Note: the PDK is modified. The flow below ran on ASAP7 with modified .lib files, in which the cells' delays, pin capacitances and power were randomly rescaled. The results are therefore not those of the original ASAP7. The other PDK files (.lef, .gds, wire RC) are unchanged.

`config.mk`:
```
export PLATFORM = asap7
export DESIGN_NAME = fetch_stage
export DESIGN_NICKNAME = d
export VERILOG_FILES = /design/src/rtl/fetch_stage.sv
export SDC_FILE = /design/constraint.sdc
export NUM_CORES = 1
export LEC_CHECK = 0
export BC_NLDM_LIB_FILES = /design/modified/asap7sc7p5t_AO_RVT_FF_nldm_211120.lib /design/modified/asap7sc7p5t_INVBUF_RVT_FF_nldm_220122.lib /design/modified/asap7sc7p5t_OA_RVT_FF_nldm_211120.lib /design/modified/asap7sc7p5t_SIMPLE_RVT_FF_nldm_211120.lib /design/modified/asap7sc7p5t_SEQ_RVT_FF_nldm_220123.lib
export CAP_MARGIN = 10
export CELL_PAD_IN_SITES_DETAIL_PLACEMENT = 1
export CELL_PAD_IN_SITES_GLOBAL_PLACEMENT = 2
export CORE_MARGIN = 2
export CORE_UTILIZATION = 39
export CORNER = BC
export CTS_BUF_LIST = BUFx4_ASAP7_75t_R
export DETAILED_ROUTE_END_ITERATION = 10
export DONT_BUFFER_PORTS = 1
export HOLD_SLACK_MARGIN = 12.0
export PLACE_DENSITY = 0.93
export SYNTH_ARGS = -nofsm -noshare
export SYNTH_HDL_FRONTEND = slang
export SYNTH_SLANG_ARGS = --single-unit
```
`constraint.sdc`:
```
# times in ps, capacitances in fF
create_clock -name clk -period 190 [get_ports clk]
set_input_delay 38 -clock clk [delete_from_list [all_inputs] [get_ports clk]]
set_output_delay 38 -clock clk [all_outputs]
set_load 3 [all_outputs]
```
`src/rtl/fetch_stage.sv`:
```
// Instruction-fetch front end: owns the PC and the instruction-SRAM read port,
// buffers the returned word across decode stalls and applies branch/flush redirects.
module fetch_stage #(
  parameter logic [31:0] RESET_PC = 32'hBFC0_0000
) (
  input  logic        clk,
  input  logic        reset,
  input  logic        ds_allowin,
  input  logic        br_valid,
  input  logic [31:0] br_target,
  input  logic        flush,
  input  logic [31:0] flush_target,
  output logic        fs_to_ds_valid,
  output logic [31:0] fs_pc,
  output logic [31:0] fs_inst,
  output logic        fs_adel,
  output logic        inst_sram_en,
  output logic [3:0]  inst_sram_wen,
  output logic [31:0] inst_sram_addr,
  output logic [31:0] inst_sram_wdata,
  input  logic [31:0] inst_sram_rdata
);

  logic [31:0] pc_r;
  logic [31:0] inst_buf;
  logic [31:0] br_target_r;
  logic        fs_valid;
  logic        buf_valid;
  logic        br_pending;

  logic        fs_allowin;
  logic        fetch_go;
  logic        redirect;
  logic [31:0] nextpc;

  assign fs_allowin = !fs_valid || ds_allowin || flush;
  assign fetch_go   = fs_allowin && !reset;
  // Redirect only once the delay slot occupies fetch, so the slot itself is never skipped.
  assign redirect   = (br_valid || br_pending) && fs_valid;

  always_comb begin
    if (flush) begin
      nextpc = flush_target;
    end else if (redirect) begin
      nextpc = br_pending ? br_target_r : br_target;
    end else begin
      nextpc = pc_r + 32'd4;
    end
  end

  always_ff @(posedge clk) begin
    if (reset) begin
      pc_r        <= RESET_PC - 32'd4;
      fs_valid    <= 1'b0;
      buf_valid   <= 1'b0;
      br_pending  <= 1'b0;
      inst_buf    <= 32'd0;
      br_target_r <= 32'd0;
    end else begin
      if (fetch_go) begin
        pc_r      <= nextpc;
        fs_valid  <= 1'b1;
        buf_valid <= 1'b0;
      end else if (fs_valid && !buf_valid && !ds_allowin) begin
        // SRAM data is only valid the cycle after the read; keep it for the stall.
        inst_buf  <= inst_sram_rdata;
        buf_valid <= 1'b1;
      end

      if (flush || (fetch_go && redirect)) begin
        br_pending <= 1'b0;
      end else if (br_valid && !(fetch_go && fs_valid)) begin
        br_pending  <= 1'b1;
        br_target_r <= br_target;
      end
    end
  end

  assign inst_sram_en    = fetch_go;
  assign inst_sram_addr  = nextpc;
  assign inst_sram_wen   = 4'd0;
  assign inst_sram_wdata = 32'd0;

  assign fs_to_ds_valid = fs_valid && !flush && !reset;
  assign fs_pc          = pc_r;
  assign fs_inst        = buf_valid ? inst_buf : inst_sram_rdata;
  assign fs_adel        = |pc_r[1:0];

endmodule

```
`asap7_excerpts/config.mk`:
```
# Some lines of asap7/config.mk
# The design's config.mk overrides what is set with ?=.
export DONT_USE_CELLS          = *x1p*_ASAP7* *xp*_ASAP7*
export DONT_USE_CELLS          += SDF* ICG*
export IO_PLACER_H             ?= M4
export IO_PLACER_V             ?= M5
export PLACE_DENSITY ?= 0.60
export MIN_ROUTING_LAYER       ?= M2
export MIN_CLK_ROUTING_LAYER   ?= M4
export MAX_ROUTING_LAYER       ?= M7
```
`asap7_excerpts/tech.lef`:
```
# Some lines of asap7/lef/asap7_tech_1x_201209.lef
LAYER M2
  TYPE ROUTING ;
  DIRECTION HORIZONTAL ;
  WIDTH 0.018 ;
  PITCH 0.045 0.036 ;
END M2
LAYER M3
  TYPE ROUTING ;
  DIRECTION VERTICAL ;
  PITCH 0.036 ;
  WIDTH 0.018 ;
END M3
LAYER M4
  TYPE ROUTING ;
  DIRECTION HORIZONTAL ;
  PITCH 0.048 ;
  WIDTH 0.024 ;
END M4
LAYER M5
  TYPE ROUTING ;
  DIRECTION VERTICAL ;
  PITCH 0.048 ;
  WIDTH 0.024 ;
END M5
LAYER M6
  TYPE ROUTING ;
  DIRECTION HORIZONTAL ;
  PITCH 0.064 ;
  WIDTH 0.032 ;
END M6
LAYER M7
  TYPE ROUTING ;
  DIRECTION VERTICAL ;
  PITCH 0.064 ;
  WIDTH 0.032 ;
  TYPE ROUTING ;
  DIRECTION VERTICAL ;
END M7
# Some lines of asap7/lef/asap7sc7p5t_28_R_1x_220121a.lef
SITE asap7sc7p5t
  CLASS CORE ;
  SIZE 0.054 BY 0.270 ;
END asap7sc7p5t
```
`asap7_excerpts/setRC.tcl`:
```
# Some lines of asap7/setRC.tcl
# Resistance in kohm and capacitance in fF, per um of wire. Final timing uses extracted values instead.
set_layer_rc -layer M2 -resistance 4.62311E-02 -capacitance 1.84542E-01
set_layer_rc -layer M3 -resistance 3.63251E-02 -capacitance 1.53955E-01
set_layer_rc -layer M4 -resistance 2.03083E-02 -capacitance 1.89434E-01
set_layer_rc -layer M5 -resistance 1.93005E-02 -capacitance 1.71593E-01
set_layer_rc -layer M6 -resistance 1.18619E-02 -capacitance 1.76146E-01
set_layer_rc -layer M7 -resistance 1.25311E-02 -capacitance 1.47030E-01
set_wire_rc -signal -resistance 3.23151E-02 -capacitance 1.73323E-01
set_wire_rc -clock -resistance 5.13971E-02 -capacitance 1.44549E-01
```
`asap7_excerpts/modified/cells.lib`:
```
/* modified .lib (not the original values) */
/* Excerpt of the modified library that the flow read. It holds, for a selection of cell families,
   the type with the most total area after synthesis of run 1. Some cells of the worst setup path
   after synthesis of run 1 are included. Delay tables are given for some arcs of that path, cut to
   the rows and columns near its slews and loads. Of an arc's conditions, only those that set its
   delay on the path are kept. The other tables are samples, cut to their first index points. Units
   and nominal conditions, the same in each file, are given once. Other cells, attributes and tables
   are omitted. */
/* /design/modified/asap7sc7p5t_AO_RVT_FF_nldm_211120.lib (modified) */
library (asap7sc7p5t_AO_RVT_FF_nldm_211120) {
  delay_model : table_lookup;
  capacitive_load_unit (1,ff);
  leakage_power_unit : "1pW";
  time_unit : "1ps";
  voltage_unit : "1V";
  nom_voltage : 0.77;
  lu_table_template (delay_template_7x7_x1) {
    variable_1 : input_net_transition;
    variable_2 : total_output_net_capacitance;
  }
  cell (AO21x1_ASAP7_75t_R) {
    area : 0.08748;
    leakage_power () {
      value : 76.274;
    }
    pin (Y) {
      direction : output;
      function : "(A1 * A2) + (B)";
      max_capacitance : 46.08;
    }
    pin (A1) {
      direction : input;
      capacitance : 0.576607;
      rise_capacitance : 0.576607;
      fall_capacitance : 0.568785;
    }
    pin (A2) {
      direction : input;
      capacitance : 0.589781;
      rise_capacitance : 0.589781;
      fall_capacitance : 0.589621;
    }
    pin (B) {
      direction : input;
      capacitance : 0.590051;
      rise_capacitance : 0.582941;
      fall_capacitance : 0.590051;
    }
  }
  cell (AOI21x1_ASAP7_75t_R) {
    area : 0.11664;
    pin (Y) {
      direction : output;
      function : "(!A1 * !B) + (!A2 * !B)";
      max_capacitance : 23.04;
      timing () {
        related_pin : "B";
        timing_sense : negative_unate;
        timing_type : combinational;
        when : "(A1 * !A2)";
        cell_rise (delay_template_7x7_x1) {
          index_1 ("20, 40");
          index_2 ("1.44, 2.88, 5.76");
          values ( \
            "8.45137, 10.9079, 15.4277", \
            "10.8707, 14.0887, 19.318" \
          );
        }
      }
    }
    pin (A1) {
      direction : input;
      capacitance : 1.153;
      rise_capacitance : 1.13765;
      fall_capacitance : 1.153;
    }
    pin (A2) {
      direction : input;
      capacitance : 1.01349;
      rise_capacitance : 1.01262;
      fall_capacitance : 1.01349;
    }
    pin (B) {
      direction : input;
      capacitance : 1.15471;
      rise_capacitance : 1.15471;
      fall_capacitance : 1.15239;
    }
  }
}
/* /design/modified/asap7sc7p5t_INVBUF_RVT_FF_nldm_220122.lib (modified) */
library (asap7sc7p5t_INVBUF_RVT_FF_nldm_211120) {
  lu_table_template (delay_template_7x7_x1) {
    variable_1 : input_net_transition;
    variable_2 : total_output_net_capacitance;
  }
  cell (BUFx2_ASAP7_75t_R) {
    area : 0.0729;
    leakage_power () {
      value : 96.5462;
    }
    pin (Y) {
      direction : output;
      function : "A";
      max_capacitance : 92.16;
    }
    pin (A) {
      direction : input;
      capacitance : 0.502027;
      rise_capacitance : 0.502027;
      fall_capacitance : 0.501734;
    }
  }
  cell (BUFx6f_ASAP7_75t_R) {
    area : 0.1458;
    pin (Y) {
      direction : output;
      function : "A";
      max_capacitance : 184.32;
      timing () {
        related_pin : "A";
        timing_sense : positive_unate;
        timing_type : combinational;
        cell_fall (delay_template_7x7_x1) {
          index_1 ("5, 10");
          index_2 ("5.76, 11.52");
          values ( \
            "9.17217, 11.0633", \
            "10.339, 12.244" \
          );
        }
      }
    }
    pin (A) {
      direction : input;
      capacitance : 1.15985;
      rise_capacitance : 1.15985;
      fall_capacitance : 1.15677;
    }
  }
  cell (INVx1_ASAP7_75t_R) {
    area : 0.04374;
    leakage_power () {
      value : 44.0319;
    }
    pin (Y) {
      direction : output;
      function : "!A";
      max_capacitance : 46.08;
      timing () {
        related_pin : "A";
        timing_sense : negative_unate;
        timing_type : combinational;
        cell_rise (delay_template_7x7_x1) {
          index_1 ("5, 10, 20");
          index_2 ("0.72, 1.44");
          values ( \
            "4.53029, 6.25288", \
            "5.8195, 7.71972", \
            "7.64398, 10.168" \
          );
        }
      }
    }
    pin (A) {
      direction : input;
      capacitance : 0.704227;
      rise_capacitance : 0.704188;
      fall_capacitance : 0.704227;
    }
  }
}
/* /design/modified/asap7sc7p5t_OA_RVT_FF_nldm_211120.lib (modified) */
library (asap7sc7p5t_OA_RVT_FF_nldm_211120) {
  lu_table_template (delay_template_7x7_x1) {
    variable_1 : input_net_transition;
    variable_2 : total_output_net_capacitance;
  }
  power_lut_template (power_template_7x7_x1) {
    variable_1 : input_transition_time;
    variable_2 : total_output_net_capacitance;
  }
  cell (OA211x2_ASAP7_75t_R) {
    area : 0.11664;
    leakage_power () {
      value : 171.397;
    }
    pin (Y) {
      direction : output;
      function : "(A1 * B * C) + (A2 * B * C)";
      max_capacitance : 92.16;
      internal_power () {
        related_pin : "C";
        when : "(!A1 * A2 * B)";
        rise_power (power_template_7x7_x1) {
          index_1 ("5, 10, 20");
          index_2 ("1.44, 2.88, 5.76");
          values ( \
            "0.338619, 0.347472, 0.361096", \
            "0.335479, 0.344032, 0.357774", \
            "0.331582, 0.338807, 0.343021" \
          );
        }
      }
    }
    pin (A1) {
      direction : input;
      capacitance : 0.676458;
      rise_capacitance : 0.670799;
      fall_capacitance : 0.676458;
    }
    pin (A2) {
      direction : input;
      capacitance : 0.713024;
      rise_capacitance : 0.712584;
      fall_capacitance : 0.713024;
    }
    pin (B) {
      direction : input;
      capacitance : 0.546271;
      rise_capacitance : 0.546271;
      fall_capacitance : 0.537864;
    }
    pin (C) {
      direction : input;
      capacitance : 0.559076;
      rise_capacitance : 0.559076;
      fall_capacitance : 0.548928;
    }
  }
  cell (OAI21x1_ASAP7_75t_R) {
    area : 0.11664;
    pin (Y) {
      direction : output;
      function : "(!A1 * !A2) + (!B)";
      max_capacitance : 46.08;
      timing () {
        related_pin : "A1";
        timing_sense : negative_unate;
        timing_type : combinational;
        cell_rise (delay_template_7x7_x1) {
          index_1 ("5, 10, 20");
          index_2 ("0.72, 1.44, 2.88");
          values ( \
            "5.87056, 7.34583, 10.2002", \
            "7.02973, 8.48186, 11.3449", \
            "8.96426, 10.7604, 13.8273" \
          );
        }
      }
    }
    pin (A1) {
      direction : input;
      capacitance : 1.54901;
      rise_capacitance : 1.54901;
      fall_capacitance : 1.53115;
    }
    pin (A2) {
      direction : input;
      capacitance : 1.34865;
      rise_capacitance : 1.34701;
      fall_capacitance : 1.34865;
    }
    pin (B) {
      direction : input;
      capacitance : 1.72361;
      rise_capacitance : 1.72284;
      fall_capacitance : 1.72361;
    }
  }
}
/* /design/modified/asap7sc7p5t_SIMPLE_RVT_FF_nldm_211120.lib (modified) */
library (asap7sc7p5t_SIMPLE_RVT_FF_nldm_250407) {
  lu_table_template (delay_template_7x7) {
    variable_1 : input_net_transition;
    variable_2 : total_output_net_capacitance;
  }
  power_lut_template (power_template_7x7) {
    variable_1 : input_transition_time;
    variable_2 : total_output_net_capacitance;
  }
  cell (AND3x1_ASAP7_75t_R) {
    area : 0.08748;
    cell_leakage_power : 58.0341;
    leakage_power () {
      value : 58.0341;
    }
    pin (Y) {
      direction : output;
      function : "(A * B * C)";
      max_capacitance : 46.08;
      timing () {
        related_pin : "C";
        timing_sense : positive_unate;
        timing_type : combinational;
        cell_rise (delay_template_7x7) {
          index_1 ("5, 10, 20");
          index_2 ("0.72, 1.44");
          values ( \
            "12.5081, 14.4098", \
            "12.9969, 14.8951", \
            "13.8719, 15.7765" \
          );
        }
      }
    }
    pin (A) {
      direction : input;
      capacitance : 0.614123;
      rise_capacitance : 0.613277;
      fall_capacitance : 0.614123;
    }
    pin (B) {
      direction : input;
      capacitance : 0.5757;
      rise_capacitance : 0.5757;
      fall_capacitance : 0.565199;
    }
    pin (C) {
      direction : input;
      capacitance : 0.606692;
      rise_capacitance : 0.606692;
      fall_capacitance : 0.595469;
    }
  }
  cell (NAND2x1_ASAP7_75t_R) {
    area : 0.08748;
    cell_leakage_power : 100.041;
    leakage_power () {
      value : 100.041;
    }
    pin (Y) {
      direction : output;
      function : "(!A) + (!B)";
      max_capacitance : 46.08;
      timing () {
        related_pin : "A";
        timing_sense : negative_unate;
        timing_type : combinational;
        cell_rise (delay_template_7x7) {
          index_1 ("5, 10, 20");
          index_2 ("0.72, 1.44, 2.88");
          values ( \
            "7.21209, 9.0742, 12.6938", \
            "8.7364, 10.6096, 14.2539", \
            "11.4337, 13.6625, 17.4505" \
          );
        }
      }
      internal_power () {
        related_pin : "B";
        rise_power (power_template_7x7) {
          index_1 ("5, 10, 20");
          index_2 ("0.72, 1.44, 2.88");
          values ( \
            "0.246042, 0.269004, 0.290013", \
            "0.224405, 0.244327, 0.267498", \
            "0.216756, 0.228674, 0.244662" \
          );
        }
      }
    }
    pin (A) {
      direction : input;
      capacitance : 1.18688;
      rise_capacitance : 1.18688;
      fall_capacitance : 1.14984;
    }
    pin (B) {
      direction : input;
      capacitance : 1.1886;
      rise_capacitance : 1.18683;
      fall_capacitance : 1.1886;
    }
  }
  cell (NOR2x1_ASAP7_75t_R) {
    area : 0.08748;
    cell_leakage_power : 55.5062;
    leakage_power () {
      value : 55.5062;
    }
    pin (Y) {
      direction : output;
      function : "(!A * !B)";
      max_capacitance : 46.08;
    }
    pin (A) {
      direction : input;
      capacitance : 0.969602;
      rise_capacitance : 0.936948;
      fall_capacitance : 0.969602;
    }
    pin (B) {
      direction : input;
      capacitance : 0.982729;
      rise_capacitance : 0.982729;
      fall_capacitance : 0.980985;
    }
  }
  cell (NOR3x1_ASAP7_75t_R) {
    area : 0.16038;
    pin (Y) {
      direction : output;
      function : "(!A * !B * !C)";
      max_capacitance : 46.08;
      timing () {
        related_pin : "C";
        timing_sense : negative_unate;
        timing_type : combinational;
        cell_fall (delay_template_7x7) {
          index_1 ("5, 10");
          index_2 ("0.72, 1.44, 2.88, 5.76");
          values ( \
            "10.3191, 12.3557, 16.2508, 23.7715", \
            "11.9413, 13.9953, 17.9083, 25.4499" \
          );
        }
      }
    }
    pin (A) {
      direction : input;
      capacitance : 1.27735;
      rise_capacitance : 1.27735;
      fall_capacitance : 1.27316;
    }
    pin (B) {
      direction : input;
      capacitance : 1.24288;
      rise_capacitance : 1.19903;
      fall_capacitance : 1.24288;
    }
    pin (C) {
      direction : input;
      capacitance : 1.20791;
      rise_capacitance : 1.15929;
      fall_capacitance : 1.20791;
    }
  }
  cell (OR2x2_ASAP7_75t_R) {
    area : 0.08748;
    cell_leakage_power : 155.927;
    leakage_power () {
      value : 155.927;
    }
    pin (Y) {
      direction : output;
      function : "(A) + (B)";
      max_capacitance : 92.16;
    }
    pin (A) {
      direction : input;
      capacitance : 0.671719;
      rise_capacitance : 0.656968;
      fall_capacitance : 0.671719;
    }
    pin (B) {
      direction : input;
      capacitance : 0.669289;
      rise_capacitance : 0.669289;
      fall_capacitance : 0.668621;
    }
  }
  cell (OR3x1_ASAP7_75t_R) {
    area : 0.08748;
    pin (Y) {
      direction : output;
      function : "(A) + (B) + (C)";
      max_capacitance : 46.08;
      timing () {
        related_pin : "C";
        timing_sense : positive_unate;
        timing_type : combinational;
        cell_fall (delay_template_7x7) {
          index_1 ("10, 20, 40");
          index_2 ("0.72, 1.44");
          values ( \
            "12.3795, 13.9192", \
            "13.4011, 14.9337", \
            "14.9318, 16.5149" \
          );
        }
      }
    }
    pin (A) {
      direction : input;
      capacitance : 0.764823;
      rise_capacitance : 0.764823;
      fall_capacitance : 0.763386;
    }
    pin (B) {
      direction : input;
      capacitance : 0.717429;
      rise_capacitance : 0.703708;
      fall_capacitance : 0.717429;
    }
    pin (C) {
      direction : input;
      capacitance : 0.756134;
      rise_capacitance : 0.740801;
      fall_capacitance : 0.756134;
    }
  }
  cell (TIELOx1_ASAP7_75t_R) {
    area : 0.04374;
    cell_leakage_power : 2.07838;
    leakage_power () {
      value : 2.07838;
    }
    pin (L) {
      direction : output;
      function : "0";
    }
  }
  cell (XNOR2x2_ASAP7_75t_R) {
    area : 0.16038;
    cell_leakage_power : 129.667;
    leakage_power () {
      value : 129.667;
    }
    pin (Y) {
      direction : output;
      function : "(A * B) + (!A * !B)";
      max_capacitance : 92.16;
      timing () {
        related_pin : "A";
        timing_sense : non_unate;
        timing_type : combinational;
        cell_rise (delay_template_7x7) {
          index_1 ("5, 10, 20");
          index_2 ("1.44, 2.88, 5.76");
          values ( \
            "12.6485, 14.0316, 16.5148", \
            "13.3533, 14.7397, 17.2204", \
            "14.5869, 15.9715, 18.4586" \
          );
        }
      }
    }
    pin (A) {
      direction : input;
      capacitance : 1.00648;
      rise_capacitance : 1.00052;
      fall_capacitance : 1.00648;
    }
    pin (B) {
      direction : input;
      capacitance : 0.943336;
      rise_capacitance : 0.943336;
      fall_capacitance : 0.853942;
    }
  }
}
/* /design/modified/asap7sc7p5t_SEQ_RVT_FF_nldm_220123.lib (modified) */
library (asap7sc7p5t_SEQ_RVT_FF_nldm_220123) {
  lu_table_template (delay_template_7x7) {
    variable_1 : input_net_transition;
    variable_2 : total_output_net_capacitance;
  }
  power_lut_template (passive_power_template_7x1) {
    variable_1 : input_transition_time;
  }
  cell (DFFHQNx1_ASAP7_75t_R) {
    area : 0.2916;
    leakage_power () {
      value : 143.163;
    }
    pin (QN) {
      direction : output;
      function : "IQN";
      max_capacitance : 46.08;
      timing () {
        related_pin : "CLK";
        timing_sense : non_unate;
        timing_type : rising_edge;
        cell_fall (delay_template_7x7) {
          index_1 ("5, 10, 20");
          index_2 ("1.44, 2.88, 5.76");
          values ( \
            "23.6207, 27.4332, 33.2808", \
            "24.6293, 28.4427, 34.2896", \
            "26.4218, 30.2312, 36.0801" \
          );
        }
      }
    }
    pin (CLK) {
      direction : input;
      capacitance : 0.568991;
      rise_capacitance : 0.564019;
      fall_capacitance : 0.568991;
      internal_power () {
        when : "(!D * !QN)";
        fall_power (passive_power_template_7x1) {
          index_1 ("5, 10, 20");
          values ( \
            "0.795632, 0.78921, 0.783494" \
          );
        }
      }
    }
    pin (D) {
      direction : input;
      capacitance : 0.677272;
      rise_capacitance : 0.677272;
      fall_capacitance : 0.674989;
    }
    ff (IQN,IQNN) {
      clocked_on : "CLK";
      next_state : "!D";
    }
  }
}
```
Results with the modified .lib:
======== Cells and area after synthesis of run 1, for the excerpt's cell types ========
instances and area
  library cell      number  area (sq um)
  DFFHQNx1          99      28.868
  NAND2x1           126     11.022
  OA211x2           83      9.681
  BUFx2             100     7.290
  AO21x1            71      6.211
  OAI21x1           21      2.449
  INVx1             46      2.012
  XNOR2x2           12      1.925
  AND3x1            20      1.750
  OR2x2             20      1.750
  OR3x1             20      1.750
  NOR2x1            17      1.487
  AOI21x1           3       0.350
  BUFx6f            2       0.292
  NOR3x1            1       0.160
  TIELOx1           1       0.044
  other types (22)  123     14.434
  total             765     91.475

======== Worst setup path after synthesis of run 1, arc by arc ========
Ideal clock, no wire load.
launch
  path type ............................... register to output
  clock arrival at the launching flip-flop .. 0.0 ps
arcs
  library cell  timing arc  edge in and out  input transition (ps)  load capacitance (fF)  arc delay (ps)  arrival at the output (ps)
  DFFHQNx1      CLK -> QN   rise -> fall     0.0                    3.76                   28.2            28.2
  OR5x2         C -> Y      fall -> fall     19.0                   5.45                   28.9            57.1
  OR3x1         C -> Y      fall -> fall     14.9                   1.16                   13.8            71.0
  BUFx6f        A -> Y      fall -> fall     6.4                    8.31                   10.3            81.3
  BUFx12f       A -> Y      fall -> fall     7.2                    10.89                  10.0            91.3
  OAI21x1       A1 -> Y     fall -> rise     6.2                    0.61                   5.9             97.3
  AND3x1        C -> Y      rise -> rise     8.4                    1.16                   14.0            111.3
  NOR3x1        C -> Y      rise -> fall     8.6                    2.68                   16.9            128.2
  AOI21x1       B -> Y      fall -> rise     23.8                   3.00                   11.7            139.9
at the end point
  arrival ................................. 139.9 ps
  data required time ...................... 152.0 ps
  path slack .............................. 12.1 ps

Results with the modified .lib:
==> impl_summary.log, run 1 <==
INFO  metric status = complete, but fails checks
INFO  metric failing_checks = setup timing
INFO  metric switching_share = between 30% and 40%
INFO  metric tritoncts.num_buffers = 9
INFO  metric slew_violations = 0
INFO  metric synth_largest_type_area_fraction = between 30% and 40%
INFO  metric grt_remaining_overflow = 0
INFO  metric flow.area_growth_from_synthesis = 13.8%
INFO  metric skew = 3.64 ps
INFO  metric clockPowerShare = around a quarter
INFO  metric power_report.internal_total = 1.56 mW
INFO  metric crit_path_end_kind = output port
INFO  metric synth-compound-area-share = 30.2%
INFO  metric route.vias.total = 7380
INFO  metric die_width = 19.3 um
INFO  metric grt_start_max_net_pins = 74
INFO  metric cellPowerDensity = 22400 nW/um^2
INFO  metric setup_repair_after_global_routing_missed_its_margin = yes
INFO  metric route.m4.wl = roughly 430 um
INFO  metric layoutNonFillerInstCount = 966
INFO  metric routed_wirelength = 2820 um
INFO  metric net_switching_component_of_the_power = ~760 uW
INFO  metric ys_seq_elements = just under 100
INFO  metric tritoncts = built
INFO  metric first_global_vias = just under 7000
INFO  metric critical_path.max_fanout = 4
INFO  metric crit_arrival = ~170 ps
INFO  metric wirelength_m2 = roughly 1000 um
INFO  metric ff_latch_area = slightly below 30 um^2
INFO  metric placedInstanceArea = around 92 um^2
INFO  metric synth_area_leaders = DFFHQNx1 (32%), NAND2x1 (12%), OA211x2 (11%)
INFO  metric hp-class = in2reg
INFO  metric route.detailed.vias_per_inst = 7.64
INFO  metric syn_area_per_cell = 0.120 um^2
INFO  metric die_area = 373 um^2
INFO  metric period_share = 109%
INFO  metric die_h = 19.3 um
INFO  metric netlist_area_pre_place = approximately 90 um^2
INFO  metric m3_wirelength = between 1000 and 1500 um
INFO  metric finalSetupViolCount = 29
INFO  metric main_combinational_cell_family_by_area_after_synthesis = compound AO/OA/AOI/OAI gates
INFO  metric fp_rows = 56
INFO  metric seq_power_share = 42.4%
INFO  metric fin_area = around 100 um^2
INFO  metric floorplan.initialDensity = around two fifths
INFO  metric htree_num_levels = 3
INFO  metric worstSkewPairLatency = ~36 ps
INFO  metric routabilityCongestion = about 0.56
INFO  metric core_region_area = ~230 um^2
INFO  metric cts-root-to-sink-buffers = 2
INFO  metric global_route_usage_over_all_layers = ~8.6%
INFO  metric antenna_cells_inserted = 0
INFO  metric finalHoldViolations = 0
INFO  metric yosysWarningCount = 1
INFO  metric multi_input_comb_area = 52.9 um^2
INFO  metric n_fill_cell = around 1500
INFO  metric synth-xor-area-share = 2.68%
INFO  metric path_clk_slew = about 20 ps
INFO  metric setup.worst_path.class = reg2out
INFO  metric max-cap-violations = 0
INFO  metric layout-drive-gt1-share = a little over two fifths
INFO  metric io-pin-count = 236
INFO  metric post-place-cells = ~840
INFO  metric global_route_wire_length_before_repair = ~4000 um
INFO  metric fmax = between 4 and 5 GHz
INFO  metric detailed_place_hpwl = slightly below 2000 um
INFO  metric final.min_clock_period = 207 ps
INFO  metric synth_seq_area_share = approximately a third
INFO  metric pwr-share-comb = 33.4%
INFO  metric io_buffers = 0
INFO  metric ir_worst_vdd = just over 0.006 V
INFO  metric post_synth_inst_count = 765
INFO  metric cp.required = roughly 150 ps
INFO  metric fin_nets = 950
INFO  metric setup.worst_path.start_class = flop
INFO  metric yosys.area.top_type = DFFHQNx1
INFO  metric totalNegativeSetupSlack = -278 ps
INFO  metric post_synth_fa_ha_maj_area_fraction = 0%
INFO  metric drt-pass1-iter-count = 4
INFO  metric drt-wirelength-per-cell = 2.91 um
INFO  metric yosysUniqueCellTypes = 38
INFO  metric antenna_left = 0
INFO  metric clk_root_buffer_cell = BUFx4
INFO  metric worst_pin_slew = between 100 and 150 ps
INFO  metric synth-simple-area-share = between 20% and 30%
INFO  metric final_worst_setup_slack = -16.9 ps
INFO  metric first_iter_violations = between 200 and 300
INFO  metric cts_sinks = between 90 and 100
INFO  metric relSlewSlack = about two thirds
INFO  metric power.leakage = ~80 nW
INFO  metric drcViolationCount = 0
==> path summary, 6_finish.rpt <==
path | start | end | slack (ps) | cells past startpoint
max | fs_pc[5] | inst_sram_addr[17] | -17 | 7
min reg2reg | fs_pc[23] | fs_pc[23] | 40 | 2
min | flush_target[17] | fs_pc[17] | 14 | 3
max reg2reg | fs_valid | inst_buf[22] | 29 | 7
==> area by class of cell <==
type                    count  share of cell area, %
well taps                 112                   3.14
clock buffers               9                  0.883
flip-flops and latches     99                   27.8
clock inverters             7                   1.39
multi-input cells         511                   50.8
inverters                  47                   2.03
tie cells                  36                   1.51
repair buffers            145                   12.5
==> flip-flops by register name, indices dropped and copies added (netlist names) <==
register / flops
br_pending: 1
inst_buf: 32
fs_valid: 1
fs_pc: 32
buf_valid: 1
br_target_r: 32
==> placed cells by master (no fill, tap or decap), drive strengths merged <==
master   count
AND2        17
OR4          9
NAND2      126
OA21        51
NOR2        17
OR5          9
AOI22        2
NOR3         1
OA211       83
OA31         4
AOI221       2
TIELO       36
AO21        73
AO31         1
OR2         20
OR3         22
AND3        23
AO221        6
AOI21        3
BUF        154
AO211        2
OA22         3
CKINVDC      3
INV         51
OAI21       21
DFFHQN      99
AOI211       1
XNOR2       15
==> synth_stat cells, drive strengths merged <==
| cell | n |
|---|---|
| NAND2 | 126 |
| OAI21 | 21 |
| AOI21 | 3 |
| AOI221 | 2 |
| AND2 | 17 |
| OR2 | 20 |
| OA31 | 4 |
| AND3 | 23 |
| DFFHQN | 99 |
| NOR2 | 17 |
| AO31 | 1 |
| AO211 | 2 |
| AO21 | 73 |
| OR4 | 9 |
| OA21 | 49 |
| OR3 | 22 |
| NOR3 | 1 |
| XNOR2 | 15 |
| BUF | 109 |
| OR5 | 9 |
| AOI22 | 2 |
| OA211 | 83 |
| TIELO | 1 |
| OA22 | 3 |
| AO221 | 6 |
| AOI211 | 1 |
| INV | 47 |
==> cells by family after synthesis <==
group	after synthesis
simple gates	244
compound gates	250
buf+inv	156
other cells	1
xor+xnor	15
flops	99
==> repair_timing <==
action                                  in CTS  in global routing
gates resized for setup                     28                 11
pin swaps                                   26                 22
hold buffers                                70                  0
setup buffers                               19                 16
endpoints found under the setup margin      32                 32
hold endpoints to repair                    93                  0
gates cloned                                 2                  1
==> worst max-delay path, stage by stage (launching register included) <==
cell and delay [ps]:
DFFHQNx1 26, OR5x2 25, OR3x2 18, BUFx3 11
NOR2x2 7, XNOR2x2 16, OA211x2 18, AOI21x1 10
==> power groups by stage <==
stage                     sequential, mW  clock [mW]  combinational (mW)
after global placement              1.02           0               0.638
after CTS                          0.987       0.567               0.742
final                              0.986       0.564               0.777
after floorplan                     1.01           0               0.630
after detailed placement            1.02           0               0.642
after global routing               0.989       0.595               0.804
==> through the flow <==
| stage | worst slack [ps] | utilization, % | hold slack [ps] | power, mW |
|---|---|---|---|---|
| 2_1_floorplan | 12.1 | - | 33.2 | 1.64 |
| 3_3_place_gp | 14.9 | 39.8 | 34.6 | 1.66 |
| 3_5_place_dp | 13.3 | 39.8 | 34.9 | 1.66 |
| 4_1_cts | -16.5 | 44.3 | 12.8 | 2.30 |
| 5_1_grt | -21.4 | 45.2 | 12.0 | 2.39 |
| 6_report | -16.9 | 45.2 | 14.3 | 2.33 |
==> per-layer routing <==
layer  global-route usage (%)  vias up  part of all wire [%]
M5                       3.21        0                   6.7
M7                          0        -                     0
M3                       15.5      544                    42
M6                          0        0                     0
M4                       5.57      133                    15
M1                          -     2725                     -
M2                       18.4     3978                    36
(Power assumes the default switching activity.)
==> run 2, diff against run 1 <==
CORE_ASPECT_RATIO = 1.1   (was unset)
Results with the modified .lib:
==> run 2 against run 1 <==
  * The run still ends with setup timing unresolved
  * Total power down 1.6%
  * Wire length rose by 0.85%
  * Setup slack worse by 0.43 ps
  * Combinational power fell by 2%
  * Maximum frequency down 0.21%
  * Sequential cell count stayed put
  * Global-route usage increased by 0.16 points
  * Clock power fell by 3.7%
  * Die area hardly changed
  * Hold slack gained 0.73 ps
  * Register-to-register slack improved by 7 ps
==> impl_summary.log, run 2 (synthesized netlist as in run 1, its figures left out) <==
INFO  metric finalHoldViolations = 0 (unchanged)
INFO  metric switching_share = 32.6% (-0.23 points)
INFO  metric top_library_cells_by_usage_in_the_layout_fill_and_taps_aside = NAND2x1 (126), DFFHQNx1 (96), OA211x2 (83)
INFO  metric drt-pass1-iter-count = 4 (unchanged)
INFO  metric finalSetupViolCount = 25 (-14%)
INFO  metric relSlewSlack = 45.7% (-21 points)
INFO  metric dp_worst_setup_slack = 14.0 ps (+0.666 ps)
INFO  metric cp.required = 152 ps (about the same)
INFO  metric global_route.usage.m4 = 4.67% (-0.90 points)
INFO  metric die_width = 18.6 um (-3.7%)
INFO  metric skew = 4.06 ps (+0.418 ps)
INFO  metric first_global_vias = 6674 (-2.4%)
INFO  metric setup_repair_after_global_routing_missed_its_margin = yes
INFO  metric setup.worst_path.class = reg2out
INFO  metric hp-class = in2reg
INFO  metric core_region_area = 227 um^2 (-1.2%)
INFO  metric setup.worst_path.start_class = flop
INFO  metric power.leakage = 78.3 nW (-2.4%)
INFO  metric seq_power_share = 43.0% (+0.6 points)
INFO  metric fin_nets = 941 (-0.95%)
INFO  metric layoutNonFillerInstCount = 961 (-0.52%)
INFO  metric groute.layer.m3.usage = 15.7% (+0.20 points)
INFO  metric die_h = 20.1 um (+3.9%)
INFO  metric clk_root_buffer_cell = BUFx4
INFO  metric post-place-cells = 847 (+0.59%)
INFO  metric crit_arrival = 169 ps (about the same)
INFO  metric ir_worst_vdd = 0.00555 V (-8.2%)
INFO  metric routed_wirelength = 2840 um (+0.85%)
INFO  metric htree_num_levels = 3 (unchanged)
INFO  metric tritoncts = built
INFO  metric routabilityCongestion = 0.571 (+2.6%)
INFO  metric layout-drive-gt1-share = 43.7% (-0.13 points)
INFO  metric first_iter_violations = 213 (-27%)
INFO  metric grtUsagem2 = 18.9% (+0.54 points)
INFO  metric cellPowerDensity = 22300 nW/um^2 (-0.28%)
INFO  metric status = complete, but fails checks
INFO  metric final_worst_setup_slack = -17.3 ps (-0.432 ps)
INFO  metric drcViolationCount = 0 (unchanged)
INFO  metric floorplan.initialDensity = 40.2% (+0.48 points)
INFO  metric crit_path_end_kind = output port
INFO  metric failing_checks = setup timing
INFO  metric cts-root-to-sink-buffers = 2 (unchanged)
INFO  metric net_switching_component_of_the_power = 747 uW (-2.3%)
INFO  metric slew_violations = 0 (unchanged)
INFO  metric worst_pin_slew = 174 ps (+68.7 ps)
INFO  metric path_clk_slew = 18 ps (-3 ps)
INFO  metric finish.utilization = 45.1% (-0.078 points)
INFO  metric fp_rows = 58 (+3.6%)
INFO  metric global_route_usage_over_all_layers = 8.79% (+0.16 points)
INFO  metric final.min_clock_period = 207 ps (+0.432 ps)
INFO  metric period_share = 109% (+0.23 points)
INFO  metric critical_path.max_fanout = 5 (+1)
INFO  metric worstSkewPairLatency = 36 ps (about the same)
INFO  metric global_route_wire_length_before_repair = 4090 um (+1.9%)
INFO  metric cts_sinks = 99 (unchanged)
INFO  metric grt_remaining_overflow = 0 (unchanged)
INFO  metric grt_start_max_net_pins = 74 (unchanged)
INFO  metric layout.cells.most_common = NAND2x1
INFO  metric io_buffers = 0 (unchanged)
INFO  metric route.detailed.vias_per_inst = 7.60 (-0.46%)
INFO  metric max-cap-violations = 0 (unchanged)
INFO  metric drt-wirelength-per-cell = 2.95 um (+1.4%)
INFO  metric antenna_left = 0 (unchanged)
INFO  metric clockPowerShare = 23.7% (-0.5 points)
INFO  metric antenna_cells_inserted = 0 (unchanged)
INFO  metric power_report.internal_total = 1.54 mW (-1.3%)
INFO  metric die_area = 373 um^2 (about the same)
INFO  metric fmax = 4.82 GHz (-0.21%)
INFO  metric flow.area_growth_from_synthesis = 12.2%
INFO  metric io-pin-count = 236 (unchanged)
INFO  metric route.vias.total = 7308 (-0.98%)
INFO  metric tritoncts.num_buffers = 9 (unchanged)
INFO  metric pwr-share-comb = 33.3% (about the same)
INFO  metric n_fill_cell = 1526 (-0.26%)
INFO  metric detailed_place_hpwl = 2030 um (+3.7%)
INFO  metric gr-max-usage-layer = M2
[run 2: critical path, cell delays in order (launching register included)]
cell and delay, ps:
DFFHQNx1 26, OR5x2 26, OR3x2 18, BUFx6f 10, OR4x1 19, OR5x1 19, AND3x4 15
[run 2: timing repair]
| action | in CTS | in global routing |
|---|---|---|
| pin swaps | 20 | 14 |
| gates cloned | 2 | 0 |
| endpoints found under the hold margin | 73 | 0 |
| hold buffers | 71 | 0 |
| endpoints found under the setup margin | 32 | 29 |
| setup buffers | 20 | 6 |
| resized for setup | 21 | 5 |
[run 2: layout make-up]
| class | count | area [um^2] | share of cell area, % |
|---|---|---|---|
| multi-input cells | 510 | 52.8 | 51.4 |
| flip-flops and latches | 99 | 28.9 | 28.2 |
| repair buffers | 137 | 11.8 | 11.5 |
| well taps | 116 | 3.38 | 3.30 |
| inverters | 47 | 2.11 | 2.06 |
| tie cells | 36 | 1.57 | 1.53 |
| clock inverters | 7 | 1.14 | 1.11 |
| clock buffers | 9 | 0.919 | 0.895 |
[run 2: power groups by stage]
stage / Combinational [mW] / Sequential, mW / Clock, mW
2_1_floorplan: 0.630 / 1.01 / 0
3_3_place_gp: 0.647 / 1.02 / 0
3_5_place_dp: 0.650 / 1.02 / 0
4_1_cts: 0.751 / 0.985 / 0.550
5_1_grt: 0.789 / 0.987 / 0.570
6_report: 0.761 / 0.984 / 0.543
[run 2: per-layer routing]
layer,wire length (um),vias up
M7,0,-
M6,3,0
M5,230,2
M4,366,170
M3,1210,500
M2,1030,3931
M1,-,2705
[run 2: final timing paths]
path              slack, ps              from  cells past startpoint                 end
setup reg to reg         36          fs_valid                      6        inst_buf[18]
hold reg to reg          37          fs_valid                      1          br_pending
setup / recovery        -17          fs_pc[6]                      6  inst_sram_addr[26]
hold / removal           15  flush_target[21]                      3           fs_pc[21]
[run 2: metrics by stage]
step                      hold slack, ps  cell area (um^2)  setup TNS (ps)  total power [mW]
after detailed placement            34.7              91.9               0              1.67
after global routing                12.9               103            -409              2.35
after floorplan                     33.2              93.0               0              1.64
after global placement              35.2              91.9               0              1.66
after CTS                           12.5               102            -270              2.29
final                               15.0               103            -254              2.29
==> run 3, diff against run 2 <==
SETUP_SLACK_MARGIN = 5.0   (was unset)
Results with the modified .lib:
==> run 3 against run 2 <==
  * The flow still finishes with violations (setup timing)
  * Utilization is 1.1 points higher
  * Clock skew is 0.42 ps lower
  * Register-to-register slack better by 2 ps
  * Critical endpoint unchanged
  * Largest cell class unchanged
  * Largest power group unchanged
==> impl_summary.log, run 3 (synthesized netlist as in run 1, its figures left out) <==
INFO  metric status = complete, but fails checks
INFO  metric failing_checks = setup timing
INFO  metric routabilityCongestion = 0.571 (unchanged)
INFO  metric io_buffers = 0 (unchanged)
INFO  metric htree_num_levels = 3 (unchanged)
INFO  metric global_route_wire_length_before_repair = 4170 um (+2.0%)
INFO  metric finalSetupViolCount = 31 (+24%)
INFO  metric antenna_cells_inserted = 0 (unchanged)
INFO  metric top_library_cells_by_usage_in_the_layout_fill_and_taps_aside = NAND2x1 (122), DFFHQNx1 (96), OA211x2 (83)
INFO  metric setup.worst_path.start_class = flop
INFO  metric routed_wirelength = 2910 um (+2.6%)
INFO  metric finish.utilization = 46.3% (+1.1 points)
INFO  metric clk_root_buffer_cell = BUFx4
INFO  metric cts_sinks = 99 (unchanged)
INFO  metric setup_repair_after_global_routing_missed_its_margin = yes
INFO  metric first_global_vias = 6793 (+1.8%)
INFO  metric core_region_area = 227 um^2 (unchanged)
INFO  metric period_share = 110% (+0.77 points)
INFO  metric drt-wirelength-per-cell = 2.98 um (+0.82%)
INFO  metric grt_remaining_overflow = 0 (unchanged)
INFO  metric crit_arrival = 171 ps (about the same)
INFO  metric fp_rows = 58 (unchanged)
INFO  metric layout.cells.most_common = NAND2x1
INFO  metric finalHoldViolations = 0 (unchanged)
INFO  metric route.vias.total = 7448 (+1.9%)
INFO  metric setup.worst_path.class = reg2out
INFO  metric die_area = 373 um^2 (unchanged)
INFO  metric flow.area_growth_from_synthesis = 15.0%
INFO  metric die_h = 20.1 um (unchanged)
INFO  metric path_clk_slew = 18 ps (about the same)
INFO  metric fmax = 4.79 GHz (-0.70%)
INFO  metric tritoncts = built
INFO  metric layoutNonFillerInstCount = 978 (+1.8%)
INFO  metric tritoncts.num_buffers = 9 (unchanged)
INFO  metric route.detailed.vias_per_inst = 7.62 (+0.14%)
INFO  metric post-place-cells = 847 (unchanged)
INFO  metric grt_start_max_net_pins = 74 (unchanged)
INFO  metric crit_path_end_kind = output port
INFO  metric worstSkewPairLatency = 35 ps (about the same)
INFO  metric multi_input_comb_area = 53.1 um^2 (+0.72%)
INFO  metric critical_path.max_fanout = 5 (unchanged)
INFO  metric first_iter_violations = 183 (-14%)
INFO  metric global_route_usage_over_all_layers = 8.99% (+0.19 points)
INFO  metric max-cap-violations = 0 (unchanged)
INFO  metric report.power.total = 2.31 mW (+1.1%)
INFO  metric drcViolationCount = 0 (unchanged)
INFO  metric antenna_left = 0 (unchanged)
INFO  metric io-pin-count = 236 (unchanged)
INFO  metric power.leakage = 82.2 nW (+5.0%)
INFO  metric fin_nets = 958 (+1.8%)
INFO  metric relSlewSlack = 55.9% (+10 points)
INFO  metric cellPowerDensity = 22000 nW/um^2 (-1.4%)
INFO  metric layout-drive-gt1-share = 45.1% (+1.5 points)
INFO  metric final_worst_setup_slack = -18.8 ps (-1.46 ps)
INFO  metric ff_latch_area = 28.9 um^2 (unchanged)
INFO  metric final.min_clock_period = 209 ps (+1.46 ps)
INFO  metric skew = 3.64 ps (-0.424 ps)
INFO  metric worst_pin_slew = 141 ps (-32.8 ps)
INFO  metric ir_worst_vdd = 0.00555 V (about the same)
INFO  metric cp.required = 152 ps (about the same)
INFO  metric cts-root-to-sink-buffers = 2 (unchanged)
INFO  metric totalNegativeSetupSlack = -299 ps (-45.3 ps)
INFO  metric hp-class = in2reg
INFO  metric detailed_place_hpwl = 2030 um (unchanged)
INFO  metric drt-pass1-iter-count = 4 (unchanged)
INFO  metric slew_violations = 0 (unchanged)
INFO  metric die_width = 18.6 um (unchanged)
INFO  metric floorplan.initialDensity = 40.2% (unchanged)
INFO  metric n_fill_cell = 1530 (+0.26%)
## run 3: changes by cell type in the layout (fill, tap and decap cells not counted), moves of 2 or more
cell,previous run,this run
BUFx12f,1,3
BUFx3,52,60
BUFx6f,10,18
NAND2x1,126,122
NAND2x2,0,4
## run 3: area by class of cell
type | instances | share of cell area [%]
multi-input cells | 511 | 50.5
flip-flops and latches | 99 | 27.5
repair buffers | 153 | 13.3
well taps | 116 | 3.21
inverters | 47 | 2.01
tie cells | 36 | 1.50
clock inverters | 7 | 1.08
clock buffers | 9 | 0.873
## run 3: worst max-delay path: stages (launching register included)
cell and delay (ps):
DFFHQNx1 26, OR5x2 26, OR3x2 17, BUFx6f 10
OR4x1 19, OR5x1 19, AND3x4 15
## run 3: timing repair
| item | CTS | global route |
|---|---|---|
| setup endpoints to repair | 32 | 32 |
| hold endpoints to repair | 73 | 0 |
| pin swaps | 30 | 25 |
| gates resized for setup | 35 | 9 |
| hold buffers | 71 | 0 |
| setup buffers | 32 | 9 |
| cloned | 4 | 0 |
## run 3: routing by layer
layer | global-route usage [%] | wire length, um
M2 | 19.2 | 1060
M3 | 16.3 | 1260
M4 | 4.55 | 367
M5 | 4.28 | 230
M6 | 0 | 0
M7 | 0 | 0
## run 3: path summary, 6_finish.rpt
path,startpoint,to,slack (ps),cells past startpoint
worst max-delay path,fs_pc[6],inst_sram_addr[26],-19,6
worst min-delay path,flush_target[22],fs_pc[22],15,2
worst max register to register,fs_valid,inst_buf[18],37,6
worst min register to register,fs_valid,br_pending,37,1
## run 3: where the power goes
part / total, mW / internal (mW) / switching (mW)
combinational: 0.786 / 0.425 / 0.361
sequential: 0.985 / 0.931 / 0.0536
clock: 0.542 / 0.204 / 0.337
## run 3: metrics by stage
step	setup WS, ps	hold slack (ps)	instance area, um^2
global placement	14.1	35.2	91.9
detailed placement	14.0	34.7	91.9
global route	-22.8	12.9	105
CTS	-17.8	12.5	104
floorplan	12.1	33.2	93.0
finish	-18.8	15.2	105
